The PDK used here is IHP SG13G2 with a modified .lib file: the timing, capacitance and power values were changed, while the .lef, .gds and wire RC files are unchanged. All results below are for the modified .lib, and differ from what the original PDK gives.

`src/rtl/div_signed_sequencer.sv`:
```
// rtl/div_signed_sequencer.sv - signed/unsigned front-end sequencer for the restoring divider core
module div_signed_sequencer #(
   parameter int TIMEOUT_CYCLES = 127
) (
   input  logic        clk,
   input  logic        rst,
   input  logic        req_valid,
   output logic        req_ready,
   input  logic        req_signed,
   input  logic [31:0] req_a,
   input  logic [31:0] req_b,
   output logic        resp_valid,
   input  logic        resp_ready,
   output logic [31:0] resp_quo,
   output logic [31:0] resp_rem,
   output logic        resp_dbz,
   output logic        resp_err,
   output logic [31:0] core_a,
   output logic [31:0] core_b,
   output logic        core_start,
   input  logic [32:0] core_quo,
   input  logic [31:0] core_rem,
   input  logic        core_finish
);

   typedef enum logic [2:0] {IDLE, LAUNCH, ARM, WAIT, DONE} seqState;

   localparam logic [6:0] timeoutLast = 7'(TIMEOUT_CYCLES - 1);

   seqState     state, nextState;
   logic [6:0]  waitCnt;
   logic        negQ, negR;
   logic [31:0] magA, magB;
   logic        isDbz, isOvf;
   logic        accept, finishHit, timeoutHit;
   logic        unusedQuoMsb;

   assign unusedQuoMsb = core_quo[32];

   assign magA  = (req_signed && req_a[31]) ? 32'd0 - req_a : req_a;
   assign magB  = (req_signed && req_b[31]) ? 32'd0 - req_b : req_b;
   assign isDbz = (req_b == 32'd0);
   assign isOvf = req_signed && (req_a == 32'h8000_0000) && (req_b == 32'hFFFF_FFFF);

   assign req_ready = (state == IDLE) && !rst;

   always_ff @(posedge clk) begin
      if (rst) state <= IDLE;
      else     state <= nextState;
   end

   always_comb begin
      nextState  = state;
      accept     = 1'b0;
      finishHit  = 1'b0;
      timeoutHit = 1'b0;
      case (state)
         IDLE: begin
            if (req_valid) begin
               accept    = 1'b1;
               nextState = (isDbz || isOvf) ? DONE : LAUNCH;
            end
         end
         LAUNCH: nextState = ARM;
         // A finish still high from the previous operation must drop before WAIT trusts it.
         ARM: begin
            if (waitCnt == timeoutLast) begin
               timeoutHit = 1'b1;
               nextState  = DONE;
            end else if (!core_finish) begin
               nextState = WAIT;
            end
         end
         WAIT: begin
            if (core_finish) begin
               finishHit = 1'b1;
               nextState = DONE;
            end else if (waitCnt == timeoutLast) begin
               timeoutHit = 1'b1;
               nextState  = DONE;
            end
         end
         DONE: if (resp_ready) nextState = IDLE;
         default: nextState = IDLE;
      endcase
   end

   always_ff @(posedge clk) begin
      if (rst) begin
         negQ       <= 1'b0;
         negR       <= 1'b0;
         waitCnt    <= 7'd0;
         core_a     <= 32'd0;
         core_b     <= 32'd0;
         core_start <= 1'b0;
         resp_valid <= 1'b0;
         resp_quo   <= 32'd0;
         resp_rem   <= 32'd0;
         resp_dbz   <= 1'b0;
         resp_err   <= 1'b0;
      end else begin
         core_start <= 1'b0;
         if (accept) begin
            negQ     <= req_signed & (req_a[31] ^ req_b[31]);
            negR     <= req_signed & req_a[31];
            core_a   <= magA;
            core_b   <= magB;
            resp_dbz <= isDbz;
            resp_err <= 1'b0;
            if (isDbz) begin
               resp_quo   <= 32'hFFFF_FFFF;
               resp_rem   <= req_a;
               resp_valid <= 1'b1;
            end else if (isOvf) begin
               resp_quo   <= 32'h8000_0000;
               resp_rem   <= 32'd0;
               resp_valid <= 1'b1;
            end else begin
               core_start <= 1'b1;
            end
         end

         if (state == LAUNCH)                       waitCnt <= 7'd0;
         else if (state == ARM || state == WAIT)    waitCnt <= waitCnt + 7'd1;

         if (finishHit) begin
            resp_quo   <= negQ ? 32'd0 - core_quo[31:0] : core_quo[31:0];
            resp_rem   <= negR ? 32'd0 - core_rem : core_rem;
            resp_valid <= 1'b1;
         end

         if (timeoutHit) begin
            resp_quo   <= 32'd0;
            resp_rem   <= 32'd0;
            resp_err   <= 1'b1;
            resp_valid <= 1'b1;
         end

         if (state == DONE && resp_ready) resp_valid <= 1'b0;
      end
   end

endmodule
```
`config.mk`:
```
export PLATFORM = ihp-sg13g2
export DESIGN_NAME = div_signed_sequencer
export DESIGN_NICKNAME = d
export VERILOG_FILES = /design/src/rtl/div_signed_sequencer.sv
export SDC_FILE = /design/constraint.sdc
export NUM_CORES = 1
export LEC_CHECK = 0
export BUFFER_PORTS_ARGS = -buffer_cell sg13g2_buf_4
export CORE_ASPECT_RATIO = 1.4
export CORE_UTILIZATION = 41
export CTS_CLUSTER_DIAMETER = 50
export CTS_CLUSTER_SIZE = 8
export DETAILED_ROUTE_END_ITERATION = 8
export GPL_ROUTABILITY_DRIVEN = 0
export HOLD_SLACK_MARGIN = 0.15
export LIB_FILES = /design/modified/sg13g2_stdcell_typ_1p20V_25C.lib
export MAX_ROUTING_LAYER = Metal4
export PLACE_DENSITY_LB_ADDON = 0.15
export RECOVER_POWER = 25
export SETUP_SLACK_MARGIN = 0.4
export SLEW_MARGIN = 20
export SYNTH_ARGS = -nofsm -noshare
export SYNTH_HDL_FRONTEND = slang
export SYNTH_SLANG_ARGS = --single-unit
```
`constraint.sdc`:
```
create_clock -name clk -period 1.8 [get_ports clk]
set_input_delay 0.18 -clock clk [delete_from_list [all_inputs] [get_ports clk]]
set_output_delay 0.18 -clock clk [all_outputs]
set_load 0.02 [all_outputs]
```
`ihp-sg13g2_excerpts/config.mk`:
```
# From ihp-sg13g2/config.mk (excerpt)
# The design's config.mk overrides what is set with ?=.
export DONT_USE_CELLS += \
sg13g2_lgcp_1 \
sg13g2_sighold \
sg13g2_slgcp_1 \
sg13g2_dfrbp_2
export MIN_ROUTING_LAYER    ?= Metal2
export MAX_ROUTING_LAYER    ?= Metal5
```
`ihp-sg13g2_excerpts/tech.lef`:
```
# From ihp-sg13g2/lef/sg13g2_tech.lef (excerpt)
LAYER Metal2
  TYPE ROUTING ;
  DIRECTION VERTICAL ;
  PITCH 0.48 ;
  WIDTH 0.20 ;
END Metal2
LAYER Metal3
  TYPE ROUTING ;
  DIRECTION HORIZONTAL ;
  PITCH 0.42 ;
  WIDTH 0.20 ;
END Metal3
LAYER Metal4
  TYPE ROUTING ;
  DIRECTION VERTICAL ;
  PITCH 0.48 ;
  WIDTH 0.20 ;
END Metal4
LAYER Metal5
  TYPE ROUTING ;
  DIRECTION HORIZONTAL ;
  PITCH 0.42 ;
  WIDTH 0.20 ;
END Metal5
# From ihp-sg13g2/lef/sg13g2_stdcell.lef (excerpt)
SITE CoreSite
  CLASS CORE ;
  SIZE 0.48 BY 3.78 ;
END CoreSite
```
`ihp-sg13g2_excerpts/setRC.tcl`:
```
# From ihp-sg13g2/setRC.tcl (excerpt)
# Resistance in kohm and capacitance in pF, per um of wire. Final timing uses extracted values instead.
set_layer_rc -layer Metal2 -resistance 2.53519E-03 -capacitance 1.69121E-04
set_layer_rc -layer Metal3 -resistance 1.54329E-03 -capacitance 1.82832E-04
set_layer_rc -layer Metal4 -resistance 6.31424E-04 -capacitance 1.66454E-04
set_layer_rc -layer Metal5 -resistance 6.84051E-04 -capacitance 8.57431E-05
set_wire_rc -signal -resistance 2.07259E-03 -capacitance 1.73072E-04
set_wire_rc -clock -resistance 2.48603E-03 -capacitance 1.44812E-04
```
`ihp-sg13g2_excerpts/modified/cells.lib`:
```
/* Modified .lib (not the original IHP SG13G2 values) */
/* Excerpt of the modified library that the flow read. It holds, for a selection of cell families,
   the type with the most instances after synthesis of run 1. Some cells of the worst setup path
   after layout of run 1 are included. Delay tables are given for some arcs of that path, cut to the
   rows and columns near its slews and loads. Of an arc's conditions, only those that set its delay
   on the path are kept. Further tables are examples, with their first few index points only. Other
   cells, attributes and tables are omitted. */
/* /design/modified/sg13g2_stdcell_typ_1p20V_25C.lib (modified) */
library (sg13g2_stdcell_typ_1p20V_25C) {
  delay_model : table_lookup;
  capacitive_load_unit (1,pf);
  leakage_power_unit : "1pW";
  time_unit : "1ns";
  voltage_unit : "1V";
  nom_voltage : 1.2;
  power_lut_template (POWER_7x7ds1) {
    variable_1 : input_transition_time;
    variable_2 : total_output_net_capacitance;
  }
  lu_table_template (TIMING_DELAY_7x7ds1) {
    variable_1 : input_net_transition;
    variable_2 : total_output_net_capacitance;
  }
  power_lut_template (passive_POWER_7x1ds1) {
    variable_1 : input_transition_time;
  }
  cell (sg13g2_a21oi_1) {
    area : 9.072;
    cell_leakage_power : 179.729;
    pin (Y) {
      direction : "output";
      function : "!((A1*A2)+B1)";
      internal_power () {
        related_pin : "B1";
        rise_power (POWER_7x7ds1) {
          index_1 ("0.0186, 0.0966, 0.174");
          index_2 ("0.001, 0.0234");
          values ( \
            "0.00268983, 0.00322651", \
            "0.00261853, 0.00292801", \
            "0.00280324, 0.0028362" \
          );
        }
      }
    }
    pin (A1) {
      direction : "input";
      capacitance : 0.00322489;
    }
    pin (A2) {
      direction : "input";
      capacitance : 0.00326295;
    }
    pin (B1) {
      direction : "input";
      capacitance : 0.00307977;
    }
  }
  cell (sg13g2_a221oi_1) {
    area : 14.5152;
    pin (Y) {
      direction : "output";
      function : "!((A1*A2)+(B1*B2)+C1)";
      timing () {
        related_pin : "B2";
        timing_sense : negative_unate;
        timing_type : combinational;
        when : "(A1 * !A2 * B1 * !C1)";
        cell_fall (TIMING_DELAY_7x7ds1) {
          index_1 ("0.174, 0.3294, 0.6408");
          index_2 ("0.001, 0.0234");
          values ( \
            "0.106451, 0.22761", \
            "0.137136, 0.284857", \
            "0.179564, 0.375226" \
          );
        }
      }
    }
    pin (A1) {
      direction : "input";
      capacitance : 0.00317421;
    }
    pin (A2) {
      direction : "input";
      capacitance : 0.00321264;
    }
    pin (B1) {
      direction : "input";
      capacitance : 0.00312925;
    }
    pin (B2) {
      direction : "input";
      capacitance : 0.00323203;
    }
    pin (C1) {
      direction : "input";
      capacitance : 0.00305581;
    }
  }
  cell (sg13g2_and2_1) {
    area : 9.072;
    cell_leakage_power : 163.756;
    pin (X) {
      direction : "output";
      function : "(A*B)";
      timing () {
        related_pin : "A";
        timing_sense : positive_unate;
        timing_type : combinational;
        cell_rise (TIMING_DELAY_7x7ds1) {
          index_1 ("0.0186, 0.0966");
          index_2 ("0.001, 0.0234, 0.039");
          values ( \
            "0.0477342, 0.097259, 0.128725", \
            "0.0709108, 0.121136, 0.152548" \
          );
        }
      }
    }
    pin (A) {
      direction : "input";
      capacitance : 0.00213575;
    }
    pin (B) {
      direction : "input";
      capacitance : 0.00213034;
    }
  }
  cell (sg13g2_buf_1) {
    area : 7.2576;
    cell_leakage_power : 263.658;
    pin (X) {
      direction : "output";
      function : "A";
      timing () {
        related_pin : "A";
        timing_sense : positive_unate;
        timing_type : combinational;
        cell_fall (TIMING_DELAY_7x7ds1) {
          index_1 ("0.0186, 0.0966, 0.174");
          index_2 ("0.001, 0.0234, 0.039");
          values ( \
            "0.0389967, 0.0798393, 0.105653", \
            "0.0632562, 0.105181, 0.131043", \
            "0.0780115, 0.120963, 0.146906" \
          );
        }
      }
    }
    pin (A) {
      direction : "input";
      capacitance : 0.00208232;
    }
  }
  cell (sg13g2_buf_4) {
    area : 14.5152;
    pin (X) {
      direction : "output";
      function : "A";
      timing () {
        related_pin : "A";
        timing_sense : positive_unate;
        timing_type : combinational;
        cell_fall (TIMING_DELAY_7x7ds1) {
          index_1 ("0.0186, 0.0966, 0.174, 0.3294");
          index_2 ("0.001, 0.0936, 0.156");
          values ( \
            "0.046209, 0.093718, 0.119924", \
            "0.0738854, 0.122141, 0.148462", \
            "0.0921485, 0.141948, 0.168246", \
            "0.118137, 0.17152, 0.197909" \
          );
        }
      }
    }
    pin (A) {
      direction : "input";
      capacitance : 0.00340598;
    }
  }
  cell (sg13g2_dfrbpq_1) {
    area : 48.9888;
    cell_leakage_power : 755.564;
    pin (Q) {
      direction : "output";
      function : "IQ";
      timing () {
        related_pin : "CLK";
        timing_sense : non_unate;
        timing_type : rising_edge;
        cell_rise (TIMING_DELAY_7x7ds1) {
          index_1 ("0.0186, 0.0966");
          index_2 ("0.001, 0.0234, 0.039");
          values ( \
            "0.129739, 0.183891, 0.219844", \
            "0.160923, 0.215553, 0.251601" \
          );
        }
      }
    }
    pin (CLK) {
      direction : "input";
      capacitance : 0.00254811;
      internal_power () {
        rise_power (passive_POWER_7x1ds1) {
          index_1 ("0.0186, 0.0966");
          values ( \
            "0.00817463, 0.00788877" \
          );
        }
      }
    }
    pin (D) {
      direction : "input";
      capacitance : 0.00130605;
    }
    pin (RESET_B) {
      direction : "input";
      capacitance : 0.00467973;
    }
    ff (IQ,IQN) {
      clear : "RESET_B'";
      clocked_on : "CLK";
      next_state : "D";
    }
  }
  cell (sg13g2_inv_1) {
    area : 5.4432;
    cell_leakage_power : 131.677;
    pin (Y) {
      direction : "output";
      function : "!(A)";
      timing () {
        related_pin : "A";
        timing_sense : negative_unate;
        timing_type : combinational;
        cell_rise (TIMING_DELAY_7x7ds1) {
          index_1 ("0.0186, 0.0966");
          index_2 ("0.001, 0.0234, 0.039");
          values ( \
            "0.0234438, 0.0967825, 0.146076", \
            "0.0454101, 0.145212, 0.19647" \
          );
        }
      }
    }
    pin (A) {
      direction : "input";
      capacitance : 0.00249468;
    }
  }
  cell (sg13g2_nand2_1) {
    area : 7.2576;
    cell_leakage_power : 161.679;
    pin (Y) {
      direction : "output";
      function : "!(A*B)";
    }
    pin (A) {
      direction : "input";
      capacitance : 0.00323224;
    }
    pin (B) {
      direction : "input";
      capacitance : 0.00333549;
    }
  }
  cell (sg13g2_nand4_1) {
    area : 10.8864;
    pin (Y) {
      direction : "output";
      function : "!(A*B*C*D)";
      timing () {
        related_pin : "D";
        timing_sense : negative_unate;
        timing_type : combinational;
        cell_fall (TIMING_DELAY_7x7ds1) {
          index_1 ("0.0966, 0.174");
          index_2 ("0.001, 0.0234, 0.039");
          values ( \
            "0.130553, 0.347982, 0.495474", \
            "0.1518, 0.376123, 0.524261" \
          );
        }
      }
    }
    pin (A) {
      direction : "input";
      capacitance : 0.00321555;
    }
    pin (B) {
      direction : "input";
      capacitance : 0.00337158;
    }
    pin (C) {
      direction : "input";
      capacitance : 0.00339256;
    }
    pin (D) {
      direction : "input";
      capacitance : 0.00335926;
    }
  }
  cell (sg13g2_nor2_1) {
    area : 7.2576;
    cell_leakage_power : 192.383;
    pin (Y) {
      direction : "output";
      function : "!(A+B)";
    }
    pin (A) {
      direction : "input";
      capacitance : 0.00270621;
    }
    pin (B) {
      direction : "input";
      capacitance : 0.00259796;
    }
  }
  cell (sg13g2_nor3_2) {
    area : 16.3296;
    pin (Y) {
      direction : "output";
      function : "!(A+B+C)";
      timing () {
        related_pin : "C";
        timing_sense : negative_unate;
        timing_type : combinational;
        cell_rise (TIMING_DELAY_7x7ds1) {
          index_1 ("0.0186, 0.0966");
          index_2 ("0.001, 0.0468");
          values ( \
            "0.0425941, 0.233244", \
            "0.0639652, 0.260212" \
          );
        }
      }
    }
    pin (A) {
      direction : "input";
      capacitance : 0.00512612;
    }
    pin (B) {
      direction : "input";
      capacitance : 0.0051191;
    }
    pin (C) {
      direction : "input";
      capacitance : 0.00495895;
    }
  }
  cell (sg13g2_o21ai_1) {
    area : 9.072;
    cell_leakage_power : 222.886;
    pin (Y) {
      direction : "output";
      function : "!((A1+A2)*B1)";
      timing () {
        related_pin : "A1";
        timing_sense : negative_unate;
        timing_type : combinational;
        cell_rise (TIMING_DELAY_7x7ds1) {
          index_1 ("0.0186, 0.0966");
          index_2 ("0.001, 0.0234");
          values ( \
            "0.0761993, 0.254935", \
            "0.108697, 0.291876" \
          );
        }
      }
    }
    pin (A1) {
      direction : "input";
      capacitance : 0.003911;
    }
    pin (A2) {
      direction : "input";
      capacitance : 0.0038751;
    }
    pin (B1) {
      direction : "input";
      capacitance : 0.00372317;
    }
  }
  cell (sg13g2_or2_1) {
    area : 9.072;
    cell_leakage_power : 209.109;
    pin (X) {
      direction : "output";
      function : "(A+B)";
      timing () {
        related_pin : "A";
        timing_sense : positive_unate;
        timing_type : combinational;
        cell_rise (TIMING_DELAY_7x7ds1) {
          index_1 ("0.0186, 0.0966");
          index_2 ("0.001, 0.0234, 0.039");
          values ( \
            "0.0648217, 0.140692, 0.19064", \
            "0.10756, 0.184032, 0.234041" \
          );
        }
      }
    }
    pin (A) {
      direction : "input";
      capacitance : 0.00237;
    }
    pin (B) {
      direction : "input";
      capacitance : 0.00220524;
    }
  }
  cell (sg13g2_tiehi) {
    area : 7.2576;
    cell_leakage_power : 145.165;
    pin (L_HI) {
      direction : "output";
      function : "1";
    }
  }
  cell (sg13g2_xnor2_1) {
    area : 14.5152;
    cell_leakage_power : 315.523;
    pin (Y) {
      direction : "output";
      function : "!(A^B)";
      timing () {
        related_pin : "A";
        timing_sense : non_unate;
        timing_type : combinational;
        cell_rise (TIMING_DELAY_7x7ds1) {
          index_1 ("0.0186, 0.0966");
          index_2 ("0.001, 0.0234");
          values ( \
            "0.0407971, 0.139811", \
            "0.0614534, 0.163937" \
          );
        }
      }
      internal_power () {
        related_pin : "B";
        rise_power (POWER_7x7ds1) {
          index_1 ("0.0186, 0.0966, 0.174");
          index_2 ("0.001, 0.0234, 0.039");
          values ( \
            "0.0081933, 0.00815925, 0.00797336", \
            "0.00784599, 0.00800837, 0.00796891", \
            "0.00785174, 0.00802273, 0.00796609" \
          );
        }
      }
    }
    pin (A) {
      direction : "input";
      capacitance : 0.00612775;
    }
    pin (B) {
      direction : "input";
      capacitance : 0.00554626;
    }
  }
}
```
# results with the modified .lib
# ---- After elaboration in Yosys (flattened, before gate mapping)
# Index checks and enable logic that the tools add are counted.
dict set report classes {
  addsub 5
  n_bitwise 4
  n_reduce_logical 23
  muxes 35
  n_eq_ne 11
}
# op count
set ops {}
lappend ops {{two-way mux 32 bit} 12}
lappend ops {{subtractor 1 x 32 -> 32 bit, first input constant} 4}
lappend ops {{equality test 32 bit, second input constant} 2}
lappend ops {{zero test 32 bit} 1}
lappend ops {{two-way mux 3 bit} 7}
lappend ops {{case mux 3 bit (5 select lines)} 1}
lappend ops {{two-way mux 1 bit} 14}
lappend ops {{adder 7 x 1 -> 7 bit, second input constant} 1}
lappend ops {{equality test 7 bit, second input constant} 1}
lappend ops {{equality test 3 x 2 -> 1 bit, second input constant} 2}
lappend ops {{logical AND 1 bit} 6}
lappend ops {{!= test 3 bit, second input constant} 2}
lappend ops {{nonzero test 3 bit} 2}
lappend ops {{OR reduction 2 bit} 3}
lappend ops {{!= test 2 bit, second input constant} 2}
lappend ops {{AND reduction 2 bit} 2}
lappend ops {{AND reduction 4 bit} 1}
lappend ops {{nonzero test 2 bit} 2}
lappend ops {{nonzero test 4 bit} 1}
lappend ops {{equality test 3 x 1 -> 1 bit, second input constant} 1}
lappend ops {{equality test 3 bit, second input constant} 1}
lappend ops {{zero test 3 bit} 1}
lappend ops {{OR reduction 3 bit} 1}
lappend ops {{bitwise AND 1 bit} 2}
lappend ops {{5 further kinds} 6}
dict set report totals {
  output_inout_bits 133
  regBits 144
  wordCells 90
  in_bits 135
}

# ---- Longest topological paths before layout
# Gate-level depths: netlist of run 1.
dict set report logic_depth {
  ltp_word 8
  mapped_depth 10
  depth_no_buf 6
}

# ---- Least setup slack after synthesis of run 1
# Ideal clock, no wire load.
dict set report synth_timing {
  path_type {in2reg}
  from {input port req_a[19]}
  to {register resp_quo[13]}
  stages 10
  setup_ns 0.111
  required_ns 1.689
  path_slack_ns 0.405
  n_path_buf 4
  arrival_time_ns 1.284
  path_cell_list {buf_2 -> nor4_2 -> nand4_1 -> or2_1 -> buf_2 -> or3_1 -> buf_4 -> buf_8 -> nand2_1 -> a221oi_1}
}
dict set report synth_between {
  elab_chain_cells 5
}
# element line
set synth_rtl {}
lappend synth_rtl {{start, declared} 10} ;# input logic [31:0] req_a,
lappend synth_rtl {{equality test 32 bit} 43} ;# assign isOvf = req_signed && (req_a == 32'h8000_0000) && (req_b == 32'hFFFF_FFFF);
lappend synth_rtl {{logical AND 1 bit (2 in series)} 43}
lappend synth_rtl {{nonzero test 3 bit (no source line)} -}
lappend synth_rtl {{AND reduction 2 bit (no source line)} -}
lappend synth_rtl {{end signal, assigned} 127} ;# resp_quo <= negQ ? 32'd0 - core_quo[31:0] : core_quo[31:0];
lappend synth_rtl {{end, declared} 14} ;# output logic [31:0] resp_quo,
# Every way passes these cells.
# A chain may end at the register's enable or synchronous reset.

# ---- Worst setup path in the final report of run 1
dict set report layout_timing {
  from {input port req_a[4]}
  to {register resp_rem[17]}
}
dict set report layout_between {
  elab_chain_cells 5
}
# element line
set layout_rtl {}
lappend layout_rtl {{equality test 32 bit} 43}
lappend layout_rtl {{logical AND 1 bit (2 in series)} 43}
lappend layout_rtl {{nonzero test 3 bit (no source line)} -}
lappend layout_rtl {{AND reduction 2 bit (no source line)} -}
lappend layout_rtl {{end signal, assigned} 112} ;# resp_rem <= req_a;
lappend layout_rtl {{end signal, assigned} 128} ;# resp_rem <= negR ? 32'd0 - core_rem : core_rem;
lappend layout_rtl {{end, declared} 15} ;# output logic [31:0] resp_rem,
# Every way passes these cells.

# ---- Use of the excerpt's cells after synthesis of run 1
# cell_type count total_area_um2
set synth_cell_usage {}
lappend synth_cell_usage {dfrbpq_1 144 7054.4}
lappend synth_cell_usage {nor2_1 110 798.3}
lappend synth_cell_usage {a21oi_1 102 925.3}
lappend synth_cell_usage {buf_1 88 638.7}
lappend synth_cell_usage {xnor2_1 86 1248.3}
lappend synth_cell_usage {o21ai_1 85 771.1}
lappend synth_cell_usage {a221oi_1 61 885.4}
lappend synth_cell_usage {nand2_1 55 399.2}
lappend synth_cell_usage {inv_1 46 250.4}
lappend synth_cell_usage {nand4_1 20 217.7}
lappend synth_cell_usage {or2_1 16 145.2}
lappend synth_cell_usage {and2_1 11 99.8}
lappend synth_cell_usage {buf_4 5 72.6}
lappend synth_cell_usage {nor3_2 3 49.0}
lappend synth_cell_usage {tiehi 1 7.3}
lappend synth_cell_usage {{other types (23)} 273 3120.7}
lappend synth_cell_usage {total 1106 16683.3}

# ---- Worst setup path after layout of run 1, arc by arc
# Loads are pin plus wire capacitance. Wire resistance can move a delay away from a plain table lookup.
dict set report layout_path_start {
  path_type {in2reg}
  input_arrival_ns 0.1800
}
# cell_type pins edge_in_out wire_delay_in_ns input_slew_ns fanout load_pF arc_delay_ns out_arrival_ns
set layout_path_arcs {}
lappend layout_path_arcs {buf_4 {A to X} {fall to fall} 0.0002 0.0005 5 0.0311 0.0549 0.2351}
lappend layout_path_arcs {nor4_2 {A to Y} {fall to rise} 0.0005 0.0271 3 0.0160 0.1875 0.4231}
lappend layout_path_arcs {nand4_1 {D to Y} {rise to fall} 0.0002 0.1717 1 0.0024 0.1656 0.5889}
lappend layout_path_arcs {buf_1 {A to X} {fall to fall} 0.0000 0.1009 2 0.0096 0.0801 0.6690}
lappend layout_path_arcs {buf_1 {A to X} {fall to fall} 0.0002 0.0299 1 0.0039 0.0478 0.7170}
lappend layout_path_arcs {buf_1 {A to X} {fall to fall} 0.0000 0.0166 3 0.0140 0.0620 0.7790}
lappend layout_path_arcs {nor3_2 {C to Y} {fall to rise} 0.0001 0.0381 2 0.0114 0.0914 0.8705}
lappend layout_path_arcs {a221oi_1 {B1 to Y} {rise to fall} 0.0001 0.0966 3 0.0158 0.1556 1.0261}
lappend layout_path_arcs {buf_4 {A to X} {fall to fall} 0.0003 0.1488 6 0.0338 0.1030 1.1294}
lappend layout_path_arcs {buf_1 {A to X} {fall to fall} 0.0015 0.0322 2 0.0080 0.0559 1.1868}
lappend layout_path_arcs {a21oi_1 {B1 to Y} {fall to rise} 0.0001 0.0250 1 0.0241 0.1957 1.3826}
lappend layout_path_arcs {a221oi_1 {B2 to Y} {rise to fall} 0.0008 0.2319 1 0.0018 0.1224 1.5058}
dict set report layout_capture {
  arrival_time_ns 1.5058
  required_ns 1.9419
  path_slack_ns 0.4361
}

# results with the modified .lib
==> results.md, run 1 <==
* Final setup skew at ~0.0064 ns
* CTS tree: built
* Main flop type after synthesis: dfrbpq_1
* Worst setup SP type: input port
* Worst-Margin Slew at 0.347 ns
* Final net count at 1814
* Post-DP HPWL at about 37000 um
* R2R depth at 9
* Tap cells at 0
* Total core area at about 40000 um2
* Most common cell in the netlist: dfrbpq_1
* Routed length per instance at roughly 28 um
* Num CTS Buffers at a little under 50
* Synth cell types at 38
* FP Rows at between 60 and 70
* Input/output buffers at about 270
* Worst path top cell family by delay: compound AO/OA/AOI/OAI gates
* Yosys reg bits at ~140
* Fin Setup TNS at 0 ns
* Multiplexer area fraction after synthesis at 0%
* Residual DRC at 0
* Period minus WS final at 1.36 ns
* Worst path most repeated cell: buf_1
* Crit Path Max Fanout at 6
* Max-fanout violation count at 1
* Top cell type by total area after synthesis: dfrbpq_1
* CP endpoint kind: flip-flop
* # placed instances at ~1500
* Critical path, cell by cell: buf_4 > nor4_2 > nand4_1 > buf_1 > buf_1 > buf_1 > nor3_2 > a221oi_1 > buf_4 > buf_1 > a21oi_1 > a221oi_1
* Required @ worst endpoint at between 1.5 and 2 ns
* First-pass detailed-route iteration total at 5
* Ys Warns at 1
* Initial core utilization at 41.9%
* Total track usage at 15.4%
* Peak Freq at roughly 0.73 GHz
* Antenna violations before repair at 0
* Post-synthesis compound-gate area fraction at between 15 and 20%
* # H-tree levels at 5
* Ant diodes at 0
* Core Util, Final at about three fifths
* WP buf/inv at 6
* Critical path class: input port to flip-flop
* Synth Instances at approximately 1100
* Data arrival time of the worst path at ~1.5 ns
* First-pass GRT wire length at about 71000 um
* Netlist Area Pre-Place at roughly 17000 um2
* Post-synthesis simple-gate area fraction at 23.4%
* Tcrit/Tclk final at ~76%
* Final setup fails at 0
* Sink Count at between 100 and 150
* WL Metal3 at approximately 21000 um
* Final hold slack at ~0.16 ns
* WP depth at 12
* Antenna Nets Post-Route at 0
* Hold Violations, Final at 0
* Worst-case vdd ir drop at 12.6 mV
* Failing checks: fanout limit
* Delay of the slowest critical-path stage at around 0.20 ns
* Final non-filler cell total at roughly 1700
* Tot Pwr at between 10 and 15 mW
* Area Growth Syn to Fin at 45.8%
* Worst-Skew Late Latency at 0.26 ns
* Total congestion overflow at 0
* Sequential area share after synthesis at between 40% and 50%
* Clock Pin Slew Worst Setup and Hold Paths at roughly 0.02 ns
* Share of cells above drive strength 1 at 17.4%
* XOR/XNOR Fraction of Synth Area at about 11%
* Hold depth at 3
* Largest family of logic cells by synthesized area: simple AND/OR/NAND/NOR gates
* Vias per inst at around 5.7
* Leak at roughly 2700 nW
* CP max stage cell: a21oi_1
* Mean Syn Cell Area at 15.1 um2
* Final Max Tran Viols at 0
* Die area at 56200 um2
* Die Y at ~270 um
* IO Count at between 200 and 300
* Metal2 Wirelength at between 20000 and 30000 um
* HP Class: input port to flip-flop
* Top post-synthesis cells by count: dfrbpq_1 (144), nor2_1 (110), a21oi_1 (102)
* Synth top area cells: dfrbpq_1 (42%), xnor2_1 (7.5%), a21oi_1 (5.5%), a221oi_1 (5.3%), nor2_1 (4.8%)
* RSZ-0062 raised after global routing: yes
* Slew HR at a little under nine tenths
* CTS root buf: buf_8
* Largest net degree at the start of global routing at 17
* Power Density at 479 nW/um2
* Die X at ~210 um
* CTS max path bufs at 3
* Number of DRC markers in iteration 0 at around 600
* Metal4 wire len at 1860 um
* Vias in the first global route at 9906
* Max-cap viol count at 0
* Yosys top cell area share at between 40% and 50%
* Outcome: complete, but fails checks
* Via Count at 9648
* WL final at about 48000 um
==> through the flow <==
step | setup WS, ns | instance area, um2
6_report | 0.436 | 24300
5_1_grt | 0.367 | 24300
4_1_cts | 0.408 | 24600
3_5_place_dp | 0.122 | 21400
3_3_place_gp | 0.152 | 21400
2_1_floorplan | 0.405 | 17700
==> tightest hold or removal path: stages <==
cell	delay (ns)
buf_4	0.06
a221oi_1	0.11
nor3_1	0.04
==> final cells by class <==
class / count / area [um2]
fillers: 2150 / 15500
multi-input cells: 796 / 8380
flip-flops and latches: 144 / 7060
repair buffers: 498 / 6000
clock buffers: 49 / 1500
tie cells: 144 / 1050
inverters: 46 / 250
clock inverters: 16 / 87.1
==> cell usage in the layout (no fill, tap or decap), types with 54 or more instances in the layout <==
cell and n:
o21ai_1 85, buf_1 181, buf_4 202, dlygate4sd3_1 98, inv_1 62, nor3_1 71, nor2_1 110, dfrbpq_1 143
a21oi_1 101, tiehi 144, a221oi_1 61, xnor2_1 86, nand2_1 54
==> layer usage <==
layer	part of all wire (%)	up-vias	global-route usage, %
Metal5	0	-	-
Metal2	53	4429	28.4
Metal4	3.9	0	0.517
Metal1	-	4994	-
Metal3	43	225	16.9
==> state kept, by name, summed over array words and instances, names as in the netlist <==
name,cells
core_a,32
core_b,32
resp_quo,32
resp_rem,32
waitCnt,7
state,3
core_start,1
negQ,1
negR,1
resp_dbz,1
resp_err,1
resp_valid,1
==> logic make-up (layout without fill, tap and decap cells) <==
logic type	after synthesis	after routing
AOI/OAI and AO/OA	254	254
other	1	144
buffers and inverters	165	609
and+or+nand+nor	419	419
xor gates and xnor gates	123	123
DFF	144	144
==> report_power, final <==
group | switching, mW | internal (mW)
clock network | 1.13 | 3.36
logic | 1.62 | 1.45
registers | 0.236 | 3.86
total | 2.99 | 8.67
==> timing repair <==
| action | 4_1_cts | 5_1_grt |
|---|---|---|
| hold endpoints to repair | 96 | 1 |
| setup buffers | 3 | 15 |
| gates resized for setup | 2 | 15 |
| endpoints found under the setup margin | 21 | 64 |
| hold buffers | 97 | 1 |
| cloned | 0 | 0 |
| pin swaps | 3 | 9 |
==> path summary, 6_finish.rpt <==
kind	start	to	slack (ns)
min	req_a[2]	resp_rem[2]$_SDFFE_PP0P_	0.16
max reg2reg	state[2]$_SDFFE_PP0P_	resp_rem[17]$_SDFFE_PP0P_	0.45
min reg2reg	resp_rem[26]$_SDFFE_PP0P_	resp_rem[26]$_SDFFE_PP0P_	0.25
max	req_a[4]	resp_rem[17]$_SDFFE_PP0P_	0.44
No activity file was read; power rests on OpenSTA's default activity.
==> run 2, diff against run 1 <==
Settings changed: ABC_AREA from default to 1.
Clock period 1.8 ns to 1.2 ns, I/O delays scaled along.
# results with the modified .lib
==> results.md, run 2 <==
* Outcome: complete, but fails checks
* Failing checks: fanout limit, setup timing
* Place WS at -0.757 ns
* Synth Instances at about 1300
* Final setup fails at around 110
* Final setup skew at a little over 0.008 ns
* Most frequent cells in the layout: buf_1 (369), buf_4 (227), nor2_2 (186)
* FP Rows at 65
* Total core area at between 40000 and 50000 um2
* Post-DP HPWL at between 40000 and 50000 um
* Input/output buffers at around 270
* Final net count at between 2000 and 2500
* Required @ worst endpoint at around 1.4 ns
* CP endpoint kind: flip-flop
* Netlist Area Pre-Place at between 15000 and 20000 um2
* Min setup slack post-route at -0.704 ns
* Number of DRC markers in iteration 0 at 750
* Total track usage at 16.3%
* Mean Syn Cell Area at between 10 and 15 um2
* Ant diodes at 0
* Via Count at 12000
* Worst setup SP type: input port
* Leak at between 2000 and 3000 nW
* Worst-Margin Slew at between 0.2 and 0.3 ns
* WP buf/inv at 35
* Data arrival time of the worst path at approximately 2.1 ns
* Clock Pin Slew Worst Setup and Hold Paths at ~0.02 ns
* Total congestion overflow at 0
* Die Y at ~280 um
* CP max stage cell: nor3_2
* Worst path top cell family by delay: buffers and inverters
* RSZ-0062 raised after global routing: yes
* Routed length per instance at roughly 25 um
* First-pass detailed-route iteration total at 5
* Tcrit/Tclk final at 159%
* Delay of the slowest critical-path stage at approximately 0.10 ns
* Ys Warns at 1
* Worst-case vdd ir drop at 11.4 mV
* WP depth at 39
* Period minus WS final at ~1.9 ns
* CTS root buf: buf_8
* R2R depth at 16
* Die X at roughly 210 um
* First-pass GRT wire length at roughly 82000 um
* # H-tree levels at 5
* Final hold slack at between 0.15 and 0.2 ns
* Vias per inst at just over 5
* Tap cells at 0
* Core Util, Final at 71.7%
* Top post-synthesis cells by count: nor2_1 (268), dfrbpq_1 (144), inv_1 (116)
* IO Count at around 270
* Commonest non-fill, non-tap cell in the layout: buf_1
* Yosys top cell area share at 38.7%
* Antenna violations before repair at 0
* Largest net degree at the start of global routing at 17
* Antenna Nets Post-Route at 0
* Worst path most repeated cell: buf_1
* Final Max Tran Viols at 0
* Most common cell in the netlist: nor2_1
* Critical path class: input port to flip-flop
* CTS tree: built
* Fillers at approximately 2000
* Residual DRC at 0
* Hold Violations, Final at 0
* Initial core utilization at between 40% and 50%
* WL final at 56900 um
* CTS max path bufs at 3
* Num CTS Buffers at 49
* Max-cap viol count at 0
* Post-route cell area at approximately 31000 um2
* Yosys reg bits at around 140
* Slew HR at approximately 89%
* Worst-Skew Late Latency at 0.26 ns
* Sequential area share after synthesis at about two fifths
* Synth top area cells: dfrbpq_1 (39%), nor2_1 (11%), nor2_2 (5.9%), nor3_1 (5.4%), xnor2_1 (5.2%)
* HP Class: input port to flip-flop
* Die area at roughly 61000 um2
* Fin Setup TNS at -45.26 ns
* Main flop type after synthesis: dfrbpq_1
* Area after DPL at between 20000 and 30000 um2
* Top cell type by total area after synthesis: dfrbpq_1
* Power Density at ~630 nW/um2
* Max-fanout violation count at 1
* Area Growth Syn to Fin at 71.6%
* Vias in the first global route at about 12000
* Synth cell types at 34
* Sink Count at around 140
* Peak Freq at about 0.53 GHz
* Crit Path Max Fanout at 2
* Hold depth at 5
* Share of cells above drive strength 1 at between 30% and 40%
run 2: cell types whose count changed in the layout (fill, tap and decap cells not counted), sizes merged, moves of 29 or more:
cell / previous run / this run
buf: 449 / 799
nor2: 111 / 366
inv: 62 / 136
o21ai: 85 / 19
nor3: 76 / 141
a221oi: 61 / 1
a22oi: 2 / 58
and2: 11 / 63
nor2b: 23 / 72
nand2: 56 / 97
xor2: 37 / 5
a21oi: 103 / 74
run 2: area by class of cell:
| type | count | area [um2] | area share [%] |
|---|---|---|---|
| clock inverters | 16 | 87.1 | 0.278 |
| multi-input cells | 1006 | 10600 | 33.8 |
| inverters | 120 | 780 | 2.49 |
| clock buffers | 49 | 1500 | 4.81 |
| tie cells | 144 | 1050 | 3.34 |
| flip-flops and latches | 144 | 7060 | 22.6 |
| repair buffers | 821 | 10200 | 32.7 |
run 2: path summary, 6_finish.rpt:
kind / start / endpoint / slack [ns]
hold reg to reg: core_b[0]$_SDFFE_PP0P_ / core_b[0]$_SDFFE_PP0P_ / 0.25
setup reg to reg: state[2]$_SDFFE_PP0P_ / waitCnt[6]$_SDFFE_PP0P_ / 0
hold / removal: req_a[29] / resp_rem[29]$_SDFFE_PP0P_ / 0.17
setup / recovery: req_a[0] / core_a[3]$_SDFFE_PP0P_ / -0.70
run 2: timing repair:
action,CTS,global route
resized for setup,170,186
pin swaps,66,83
setup buffers,98,53
hold buffers,67,4
setup endpoints to repair,141,145
hold endpoints to repair,71,5
run 2: cells by family after synthesis:
group | synth area share, %
compound gates | 8.26
xor+xnor | 5.57
buf+inv | 7.76
flops | 38.7
other cells | 0.0398
simple gates | 39.7
run 2: layer usage:
metal | track usage [%] | routed length, um
Metal5 | - | 0
Metal2 | 29.9 | 30900
Metal3 | 18.0 | 23500
Metal4 | 0.461 | 2440
run 2: through the flow:
stage,cells,total power [mW]
after floorplan,1487,8.82
after global placement,2012,11.4
after detailed placement,2013,11.4
after CTS,2243,19.4
after global routing,2300,20.7
final,2300,19.9
run 2: worst reg2reg max path: cells and delay by family, from the launching register on:
kind / cells / stage delay (ns)
buffers and inverters: 10 / 0.50
flip-flops: 1 / 0.15
AND/OR/NAND/NOR: 6 / 0.44
run 2: report_power, final:
part | switching, mW | internal [mW]
Combinational | 3.04 | 3.85
Clock | 1.76 | 5.04
Sequential | 0.375 | 5.78
==> run 3, diff against run 2 <==
Settings changed: PLACE_DENSITY from default to 0.7, PLACE_DENSITY_LB_ADDON 0.15 to default, RECOVER_POWER 25 to 50.
# results with the modified .lib
==> results.md, run 3 (synthesis gave the netlist of run 2 again) <==
* Outcome: complete, but fails checks
* Failing checks: fanout limit, setup timing
* Data arrival time of the worst path at just over 2 ns
* Crit Path Max Fanout at 2
* Antenna violations before repair at 0
* Leak at ~2600 nW
* Clock Pin Slew Worst Setup and Hold Paths at around 0.02 ns
* WP buf/inv at 15
* Delay of the slowest critical-path stage at 0.22 ns
* CTS tree: built
* FP Rows at 65
* Fin Setup TNS at -49.40 ns
* Routed length per instance at about 26 um
* Hold Violations, Final at 0
* Worst path top cell family by delay: simple AND/OR/NAND/NOR gates
* Worst-Margin Slew at around 0.25 ns
* HP Class: input port to flip-flop
* Residual DRC at 0
* Final non-filler cell total at around 2300
* Reg2Reg Launch Point: state[0]$_SDFFE_PP0P_
* # H-tree levels at 5
* Largest net degree at the start of global routing at 17
* CTS root buf: buf_8
* Sink Count at 144
* Die X at 213 um
* RSZ-0062 raised after global routing: yes
* Worst-case vdd ir drop at roughly 20 mV
* Place WS at -0.669 ns
* Via Count at 12100
* Die area at around 61000 um2
* Tap cells at 0
* Final net count at ~2400
* First-pass GRT wire length at a little over 80000 um
* Slew HR at approximately 90%
* CTS max path bufs at 3
* Total track usage at 16.3%
* WHS Endpoint: state[1]$_SDFFE_PP0P_
* IO Count at around 270
* Tot Pwr at between 15 and 20 mW
* Input/output buffers at approximately 270
* Final setup fails at 110
* Final setup skew at a little over 0.007 ns
* Worst-Skew Late Latency at about 0.26 ns
* Final Max Tran Viols at 0
* Period minus WS final at approximately 1.9 ns
* WL final at 57700 um
* Min setup slack post-route at -0.691 ns
* Area Growth Syn to Fin at 68.5%
* CP endpoint kind: flip-flop
* Vias in the first global route at 11600
* Share of cells above drive strength 1 at a little over a third
* # placed instances at approximately 2000
* Total congestion overflow at 0
* Tcrit/Tclk final at 158%
* Total core area at 43600 um2
* R2R depth at 10
* Max-fanout violation count at 1
* Hold depth at 5
* Core Util, Final at between 70% and 80%
* Initial core utilization at 41.8%
* Antenna Nets Post-Route at 0
* Post-DP HPWL at about 41000 um
* CP max stage cell: nor4_2
* Num CTS Buffers at about 50
* Fillers at 2000
* Critical path class: input port to flip-flop
* Internal reg-to-reg setup slack at -0.04 ns
* First-pass detailed-route iteration total at 5
* Peak Freq at about 0.53 GHz
* Die Y at 285 um
* R2R Path End: resp_quo[14]$_SDFFE_PP0P_
* Worst setup SP type: input port
* Number of DRC markers in iteration 0 at slightly below 800
* Max-cap viol count at 0
* Ant diodes at 0
* Power Density at approximately 630 nW/um2
* Vias per inst at 5.35
* Commonest non-fill, non-tap cell in the layout: buf_1
* Worst path most repeated cell: buf_2
* Worst Hold Launch: req_valid
* Required @ worst endpoint at 1.35 ns
* Most frequent cells in the layout: buf_1 (371), nor2_2 (194), buf_4 (188)
## run 3: cell count changes in the layout (fill, tap and decap cells not counted), sizes merged
cell / change
buf: -39
dlygate4sd3: -3
## run 3: report_power, final
part           internal, mW  switching (mW)
combinational          3.48            2.96
sequential             5.78           0.359
clock                  5.05            1.81
total                  14.3            5.13
## run 3: stage by stage
step           hold WS (ns)  cell area [um2]
2_1_floorplan         0.220            19700
4_1_cts               0.130            30100
3_5_place_dp          0.248            25200
3_3_place_gp          0.241            25200
5_1_grt               0.132            30700
6_report              0.156            30700
## run 3: worst max-delay path by stage
stage / start / endpoint / cells past startpoint
4_1_cts: req_b[0] / resp_rem[7]$_SDFFE_PP0P_ / 20
6_report: req_a[2] / core_a[13]$_SDFFE_PP0P_ / 25
2_1_floorplan: req_b[0] / resp_rem[12]$_SDFFE_PP0P_ / 18
3_5_place_dp: req_a[0] / resp_quo[28]$_SDFFE_PP0P_ / 18
5_1_grt: req_a[2] / core_a[13]$_SDFFE_PP0P_ / 25
3_3_place_gp: req_b[0] / resp_quo[13]$_SDFFE_PP0P_ / 18
## run 3: timing repair
action,4_1_cts,5_1_grt
setup endpoints to repair,143,145
gates resized for setup,208,151
pin swaps,91,90
setup buffers,93,45
endpoints found under the hold margin,69,3
hold buffers,66,2
## run 3: area by class of cell
cell class | count | area (um2) | area share (%)
Inverter | 120 | 748 | 2.43
Clock inverter | 16 | 87.1 | 0.284
Tie cell | 144 | 1050 | 3.40
Timing Repair Buffer | 779 | 9700 | 31.6
Sequential cell | 144 | 7070 | 23.0
Clock buffer | 49 | 1500 | 4.90
Multi-Input combinational cell | 1006 | 10600 | 34.4
## run 3: worst register-to-register path: cells and delay by family, from the launching register on
kind / cells / stage delay, ns
buf+inv: 5 / 0.42
flops: 1 / 0.17
simple gates: 5 / 0.54
## run 3: routing by layer
layer	part of all wire (%)	vias up	track usage [%]	wire, um
Metal5	0	-	-	0
Metal4	5.8	0	0.728	3360
Metal3	40	465	17.4	23100
Metal2	54	5467	30.7	31200
Metal1	-	6157	-	-
